## config.mk

```make
export PLATFORM = ihp-sg13g2
export DESIGN_NAME = chess_move_apply_flat
export DESIGN_NICKNAME = d
export VERILOG_FILES = /design/src/rtl/chess_pkg.sv /design/src/rtl/chess_move_apply_if.sv /design/src/rtl/chess_board_update.sv /design/src/rtl/chess_move_apply.sv /design/src/flat_wrapper.sv
export SDC_FILE = /design/constraint.sdc
export NUM_CORES = 2
export LEC_CHECK = 0
export BUFFER_PORTS_ARGS = -buffer_cell sg13g2_buf_2
export CAP_MARGIN = 40
export CORE_ASPECT_RATIO = 1.75
export CORE_MARGIN = 20
export CORE_UTILIZATION = 50
export CTS_BUF_LIST = sg13g2_buf_4 sg13g2_buf_8 sg13g2_buf_16
export CTS_CLUSTER_SIZE = 8
export DETAILED_ROUTE_END_ITERATION = 8
export GPL_ROUTABILITY_DRIVEN = 0
export PLACE_DENSITY = 0.73
export SYNTH_ARGS = -nofsm -noshare
export SYNTH_HDL_FRONTEND = slang
export SYNTH_HIERARCHICAL = 1
export SYNTH_SLANG_ARGS = --single-unit
```

## constraint.sdc

```tcl
create_clock -name clk -period 4.5 [get_ports clk]
set_input_delay 0.675 -clock clk [delete_from_list [all_inputs] [get_ports clk]]
set_output_delay 0.675 -clock clk [all_outputs]
set_load 0.05 [all_outputs]
```

## src/rtl/chess_pkg.sv

```systemverilog
`default_nettype none
// ============================================================================
// Module      : chess_pkg
// Description : Shared board encoding constants, FSM state type and nibble
//               access helpers for the chess datapath blocks.
// Revision    : 1.0 - initial release
// ============================================================================
package chess_pkg;

    localparam int SQ_W    = 6;
    localparam int BOARD_W = 256;
    localparam int PIECE_W = 4;

    // Piece type field (bits [2:0] of a square nibble)
    localparam logic [2:0] PT_EMPTY  = 3'd0;
    localparam logic [2:0] PT_PAWN   = 3'd1;
    localparam logic [2:0] PT_KNIGHT = 3'd2;
    localparam logic [2:0] PT_BISHOP = 3'd3;
    localparam logic [2:0] PT_ROOK   = 3'd4;
    localparam logic [2:0] PT_QUEEN  = 3'd5;
    localparam logic [2:0] PT_KING   = 3'd6;

    // Colour field (bit 3 of a square nibble)
    localparam logic COLOR_WHITE = 1'b0;
    localparam logic COLOR_BLACK = 1'b1;

    typedef enum logic [2:0] {
        ST_IDLE  = 3'd0,
        ST_RD    = 3'd1,
        ST_WAIT  = 3'd2,
        ST_APPLY = 3'd3,
        ST_WR    = 3'd4,
        ST_DONE  = 3'd5
    } state_e;

    // Square n lives in bits [4n+3:4n]
    function automatic logic [PIECE_W-1:0] nibble_get(
        input logic [BOARD_W-1:0] board,
        input logic [SQ_W-1:0]    sq
    );
        return board[{sq, 2'b00} +: PIECE_W];
    endfunction

    function automatic logic [BOARD_W-1:0] nibble_set(
        input logic [BOARD_W-1:0] board,
        input logic [SQ_W-1:0]    sq,
        input logic [PIECE_W-1:0] val
    );
        logic [BOARD_W-1:0] b;
        b = board;
        b[{sq, 2'b00} +: PIECE_W] = val;
        return b;
    endfunction

endpackage
`default_nettype wire

```

## src/rtl/chess_move_apply_if.sv

```systemverilog
`default_nettype none
// ============================================================================
// Module      : chess_move_apply_if
// Description : Move request handshake plus board memory port bundle.
//               slave = move-apply engine, master = requester/memory side.
// Revision    : 1.0 - initial release
// ============================================================================
interface chess_move_apply_if #(
    parameter int ADDR_W = 1
);
    logic               req_valid;
    logic               req_ready;
    logic [5:0]         req_from;
    logic [5:0]         req_to;
    logic [2:0]         req_promo;
    logic               done;
    logic               err;
    logic [3:0]         captured;
    logic [ADDR_W-1:0]  mem_address;
    logic               mem_chipselect;
    logic               mem_clken;
    logic               mem_write;
    logic [255:0]       mem_writedata;
    logic [31:0]        mem_byteenable;
    logic [255:0]       mem_readdata;

    modport slave (
        input  req_valid, req_from, req_to, req_promo, mem_readdata,
        output req_ready, done, err, captured,
               mem_address, mem_chipselect, mem_clken, mem_write,
               mem_writedata, mem_byteenable
    );

    modport master (
        output req_valid, req_from, req_to, req_promo, mem_readdata,
        input  req_ready, done, err, captured,
               mem_address, mem_chipselect, mem_clken, mem_write,
               mem_writedata, mem_byteenable
    );
endinterface
`default_nettype wire

```

## src/rtl/chess_board_update.sv

```systemverilog
`default_nettype none
// ============================================================================
// Module      : chess_board_update
// Description : Combinational move validation and board rewrite. Produces the
//               updated board, the captured piece and a reject flag.
// Revision    : 1.0 - initial release
// ============================================================================
module chess_board_update
    import chess_pkg::*;
(
    input  wire logic [BOARD_W-1:0] board,
    input  wire logic [SQ_W-1:0]    from_sq,
    input  wire logic [SQ_W-1:0]    to_sq,
    input  wire logic [2:0]         promo,
    output logic      [BOARD_W-1:0] new_board,
    output logic      [PIECE_W-1:0] captured,
    output logic                    err
);

    logic [PIECE_W-1:0] src;
    logic [PIECE_W-1:0] dst;
    logic [PIECE_W-1:0] moved;
    logic               src_pawn;
    logic               last_rank;
    logic               promo_bad;

    // Validate the move and build the relocated board
    always_comb begin
        src       = nibble_get(board, from_sq);
        dst       = nibble_get(board, to_sq);
        src_pawn  = (src[2:0] == PT_PAWN);
        // White promotes on rank 8 (squares 56..63), black on rank 1 (0..7)
        last_rank = (src[3] == COLOR_BLACK) ? (to_sq[5:3] == 3'd0)
                                            : (to_sq[5:3] == 3'd7);
        promo_bad = (promo != 3'd0) && ((promo < PT_KNIGHT) || (promo > PT_QUEEN));

        err = (src[2:0] == PT_EMPTY)
           || (from_sq == to_sq)
           || ((dst[2:0] != PT_EMPTY) && (dst[3] == src[3]))
           || promo_bad
           || ((promo != 3'd0) && !src_pawn);

        // A promotion request off the last rank is simply ignored
        moved = (src_pawn && last_rank && (promo != 3'd0)) ? {src[3], promo} : src;

        if (err) begin
            new_board = board;
            captured  = '0;
        end else begin
            new_board = nibble_set(nibble_set(board, to_sq, moved), from_sq, '0);
            captured  = dst;
        end
    end

endmodule
`default_nettype wire

```

## src/rtl/chess_move_apply.sv

```systemverilog
`default_nettype none
// ============================================================================
// Module      : chess_move_apply
// Description : Read-modify-write engine applying one chess move to the live
//               board word in the shared board memory.
// Revision    : 1.0 - initial release
// ============================================================================
module chess_move_apply
    import chess_pkg::*;
#(
    parameter int READ_LATENCY = 1,
    parameter int ADDR_W       = 1,
    parameter int BOARD_ADDR   = 0
)(
    input  wire logic           clk,
    input  wire logic           reset,
    chess_move_apply_if.slave   bus
);

    state_e              state_q, state_d;
    logic [2:0]          cnt_q, cnt_d;
    logic [SQ_W-1:0]     from_q, from_d;
    logic [SQ_W-1:0]     to_q, to_d;
    logic [2:0]          promo_q, promo_d;
    logic [BOARD_W-1:0]  board_q, board_d;
    logic [BOARD_W-1:0]  new_board_q, new_board_d;
    logic                err_q, err_d;
    logic [PIECE_W-1:0]  cap_q, cap_d;

    logic [BOARD_W-1:0]  upd_board;
    logic [PIECE_W-1:0]  upd_cap;
    logic                upd_err;

    chess_board_update u_update (
        .board     (board_q),
        .from_sq   (from_q),
        .to_sq     (to_q),
        .promo     (promo_q),
        .new_board (upd_board),
        .captured  (upd_cap),
        .err       (upd_err)
    );

    // State and datapath registers; reset drops any in-flight request
    always_ff @(posedge clk) begin
        if (reset) begin
            state_q     <= ST_IDLE;
            cnt_q       <= '0;
            from_q      <= '0;
            to_q        <= '0;
            promo_q     <= '0;
            board_q     <= '0;
            new_board_q <= '0;
            err_q       <= 1'b0;
            cap_q       <= '0;
        end else begin
            state_q     <= state_d;
            cnt_q       <= cnt_d;
            from_q      <= from_d;
            to_q        <= to_d;
            promo_q     <= promo_d;
            board_q     <= board_d;
            new_board_q <= new_board_d;
            err_q       <= err_d;
            cap_q       <= cap_d;
        end
    end

    // Next state and datapath captures
    always_comb begin
        state_d     = state_q;
        cnt_d       = cnt_q;
        from_d      = from_q;
        to_d        = to_q;
        promo_d     = promo_q;
        board_d     = board_q;
        new_board_d = new_board_q;
        err_d       = err_q;
        cap_d       = cap_q;
        case (state_q)
            ST_IDLE: begin
                if (bus.req_valid) begin
                    from_d  = bus.req_from;
                    to_d    = bus.req_to;
                    promo_d = bus.req_promo;
                    state_d = ST_RD;
                end
            end
            ST_RD: begin
                cnt_d   = 3'd1;
                state_d = ST_WAIT;
            end
            ST_WAIT: begin
                // Read data is valid exactly READ_LATENCY cycles after the strobe
                if (cnt_q == 3'(READ_LATENCY)) begin
                    board_d = bus.mem_readdata;
                    state_d = ST_APPLY;
                end else begin
                    cnt_d = cnt_q + 3'd1;
                end
            end
            ST_APPLY: begin
                new_board_d = upd_board;
                err_d       = upd_err;
                cap_d       = upd_cap;
                state_d     = upd_err ? ST_DONE : ST_WR;
            end
            ST_WR:   state_d = ST_DONE;
            ST_DONE: state_d = ST_IDLE;
            default: state_d = ST_IDLE;
        endcase
    end

    // Moore outputs decoded from the current state
    always_comb begin
        bus.req_ready      = (state_q == ST_IDLE);
        bus.mem_chipselect = (state_q == ST_RD) || (state_q == ST_WR);
        bus.mem_write      = (state_q == ST_WR);
        bus.mem_byteenable = (state_q == ST_WR) ? 32'hFFFF_FFFF : 32'h0;
        bus.mem_writedata  = (state_q == ST_WR) ? new_board_q : '0;
        bus.done           = (state_q == ST_DONE);
        bus.err            = (state_q == ST_DONE) && err_q;
        bus.captured       = (state_q == ST_DONE) ? cap_q : 4'h0;
    end

    assign bus.mem_address = ADDR_W'(BOARD_ADDR);
    assign bus.mem_clken   = 1'b1;

endmodule
`default_nettype wire

```

## src/flat_wrapper.sv

```systemverilog
// flat-port wrapper written by rule: the top's interface ports become plain ports
module chess_move_apply_flat import chess_pkg::*;
#(
    parameter int READ_LATENCY = 1,
    parameter int ADDR_W       = 1,
    parameter int BOARD_ADDR   = 0
)
  (clk, reset, bus_req_valid, bus_req_from, bus_req_to, bus_req_promo, bus_mem_readdata, bus_req_ready, bus_done, bus_err, bus_captured, bus_mem_address, bus_mem_chipselect, bus_mem_clken, bus_mem_write, bus_mem_writedata, bus_mem_byteenable);
  chess_move_apply_if #(.ADDR_W(ADDR_W)) bus_i ();
  input  wire logic clk;
  input  wire logic reset;
  input wire logic [$bits(bus_i.req_valid)-1:0] bus_req_valid;
  input wire logic [$bits(bus_i.req_from)-1:0] bus_req_from;
  input wire logic [$bits(bus_i.req_to)-1:0] bus_req_to;
  input wire logic [$bits(bus_i.req_promo)-1:0] bus_req_promo;
  input wire logic [$bits(bus_i.mem_readdata)-1:0] bus_mem_readdata;
  output wire logic [$bits(bus_i.req_ready)-1:0] bus_req_ready;
  output wire logic [$bits(bus_i.done)-1:0] bus_done;
  output wire logic [$bits(bus_i.err)-1:0] bus_err;
  output wire logic [$bits(bus_i.captured)-1:0] bus_captured;
  output wire logic [$bits(bus_i.mem_address)-1:0] bus_mem_address;
  output wire logic [$bits(bus_i.mem_chipselect)-1:0] bus_mem_chipselect;
  output wire logic [$bits(bus_i.mem_clken)-1:0] bus_mem_clken;
  output wire logic [$bits(bus_i.mem_write)-1:0] bus_mem_write;
  output wire logic [$bits(bus_i.mem_writedata)-1:0] bus_mem_writedata;
  output wire logic [$bits(bus_i.mem_byteenable)-1:0] bus_mem_byteenable;
  assign bus_i.req_valid = bus_req_valid;
  assign bus_i.req_from = bus_req_from;
  assign bus_i.req_to = bus_req_to;
  assign bus_i.req_promo = bus_req_promo;
  assign bus_i.mem_readdata = bus_mem_readdata;
  assign bus_req_ready = bus_i.req_ready;
  assign bus_done = bus_i.done;
  assign bus_err = bus_i.err;
  assign bus_captured = bus_i.captured;
  assign bus_mem_address = bus_i.mem_address;
  assign bus_mem_chipselect = bus_i.mem_chipselect;
  assign bus_mem_clken = bus_i.mem_clken;
  assign bus_mem_write = bus_i.mem_write;
  assign bus_mem_writedata = bus_i.mem_writedata;
  assign bus_mem_byteenable = bus_i.mem_byteenable;
  chess_move_apply #(.READ_LATENCY(READ_LATENCY), .ADDR_W(ADDR_W), .BOARD_ADDR(BOARD_ADDR)) u_core (.clk(clk), .reset(reset), .bus(bus_i));
endmodule
```

==> out/metrics.yaml <==
outcome: "finished, violations left"
violations: "fanout limit"
dp_cells: 5257
ant_nets: 0
via_count: 33500
end_kind: "flip-flop"
grt_max_degree: 17
wl_per_cell_um: 37.5
avgSynthCellArea_um2: 16.9
ys.flop_type: "dfrbpq_1"
drive_gt1_frac: 0.135
synthCells: 4190
cts_tree: "done"
ys_seq_area_frac: 0.371
ff2ff_setup_slack_ps: 490
cp_max_fo: 8
fillers: 7652
coreArea_um2: 141000
cp.required_ps: 4720
dp_worst_setup_slack_ps: 622
route.detailed.drc: 0
fin_worst_skew_ps: 11.5
fmax_ghz: 0.250
total_power_mw: 13.8
arrival_ps: 4230
clk_pin_slew_worst_paths_ps: 30
finalHoldViolations: 0
die_y_um: 539
start_kind: "flip-flop"
p_per_area_nw_per_um2: 173
period_needed_ps: 4010
antenna_found_initial: 1
grt-ovfl-total: 0
placed_area_um2: 75800
n_antenna_cell: 0
layout.nets: 5618
cts_hold_buf: 0
setup_viol: 0
min_path_type: "flip-flop to flip-flop"
period_share: 0.890
post_layout_nonfiller_instances: 5355
yosysUniqueCellTypes: 43
cts_inserted_buffers: 85
routed_wirelength_um: 201000
ctsRootBufferMaster: "buf_16"
clk_latency_ps: 350
drv_slew: 0
tightest_slew_ps: 886
irDropWorstVdd_v: 0.00361
setup_ws_ps: 493
vias_per_cell: 6.26
path_class: "flip-flop to flip-flop"
die_w_um: 325
fin_util: 0.569
drt_iter0_markers: 3098
clockBufferDepth: 3
leakage_nw: 4260
post-cts-setup-buffers: 0
drv_cap: 0
drv_fanout: 1
cts_resized: 0
fin_area_um2: 80200
grt_pass1_vias: 32900
slew_headroom: 0.647
grt_use_total: 0.146
final-seq-area_um2: 26400
drtPass1Iterations: 5
hold_ws_ps: 342
rsz0062_at_grt: "no"
area_delta_synth_final_pct: 13.0
grt_pass1_wl_um: 279000
num_tap_cells: 0
start_util: 0.504
synth-seq-cells: 538
core.rowCount: 131
die_area_um2: 175000
ys_warn_count: 5
htree_levels: 4
multiInputGateArea_um2: 35200
portBuffers: 570
clkSinkCount: 538
hpwl_um: 168000
ios: 573
finalSetupTns_ps: 0
syn-cell-area_um2: 71000
final cells by class:
class	count	area share
sequential	538	0.329
timing repair buffer	1050	0.109
clock buffer	98	0.0554
inverter	275	0.0189
tie	540	0.0489
multi-input combinational	2854	0.439
synthesized netlist by cell type (all sizes together), types with 18 or more instances:
cell type	n	share of area
and2	540	0.069
a221oi	21	0.0043
nor2b	564	0.072
nor2	83	0.0089
buf	521	0.11
inv	275	0.021
mux4	106	0.057
a21oi	22	0.0030
nand3	100	0.013
a21o	260	0.047
nand4	18	0.0028
dfrbpq	538	0.37
o21ai	344	0.044
nor3	26	0.0035
nand2b	29	0.0039
nand2	98	0.010
mux2	578	0.15
cells in the final DEF, fill, tap and decap left out, types with 9 or more instances in the layout:
cell      count
nand2b_1     27
or2_1         9
a221oi_1     21
o21ai_1     344
nand2_1      95
nor2b_1     563
nor2_2        9
mux2_1      578
nor4_1       11
a21o_1      260
a21oi_1      20
buf_2       595
buf_16       98
a22oi_1      15
and2_1      539
dfrbpq_1    538
tiehi       539
buf_1       450
mux4_1      106
nor3_1       24
inv_1       270
nor2_1       74
nand3_1     100
nand4_1      18
layer usage:
metal   up-vias  routed length, um  track usage
Metal5        -                836     0.000136
Metal4      105              22200       0.0290
Metal3     2033              85700        0.222
Metal2    15200              91900        0.349
Metal1    16200                  -            -
report_power, final:
part / internal [mW] / switching (mW) / total, mW
logic: 0.980 / 1.36 / 2.34
clock network: 3.16 / 1.56 / 4.72
registers: 6.65 / 0.130 / 6.78
worst paths after layout:
path	depth (start not counted)	end	start
max	20	u_core/new_board_q[164]	u_core/from_q[1]
min reg2reg	1	u_core/state_q[1]	u_core/state_q[2]
min	1	u_core/state_q[1]	u_core/state_q[2]
max reg2reg	20	u_core/new_board_q[164]	u_core/from_q[1]
registers in the layout (all words and copies together), names as in the netlist:
register and count:
u_core/err_q 1, u_core/to_q 6, u_core/cap_q 4, u_core/cnt_q 3, u_core/from_q 6, u_core/new_board_q 256, u_core/board_q 256, u_core/promo_q 3
u_core/state_q 3
logic make-up (layout without fill, tap and decap cells):
group,count (synthesis),after routing,share of synthesized area
mux,684,684,0.205
xor+xnor,12,12,0.00245
compound gates,662,662,0.100
other cells,2,540,0.000204
simple gates,1496,1496,0.189
flops,538,538,0.371
buf+inv,796,1423,0.132
critical path, cell delays in order, from the launching register on:
cell and delay [ps]:
dfrbpq_1 340, buf_2 220, buf_1 220, buf_1 310
mux4_1 190, nand2_1 70, nand3_1 50, o21ai_1 60
a221oi_1 310, a221oi_1 170, a21o_1 150, a221oi_1 340
buf_1 330, buf_1 190, buf_1 180, buf_1 160
buf_1 180, a21o_1 140, o21ai_1 70, mux2_1 130
and2_1 70
Power figures use the tool's default switching activity.
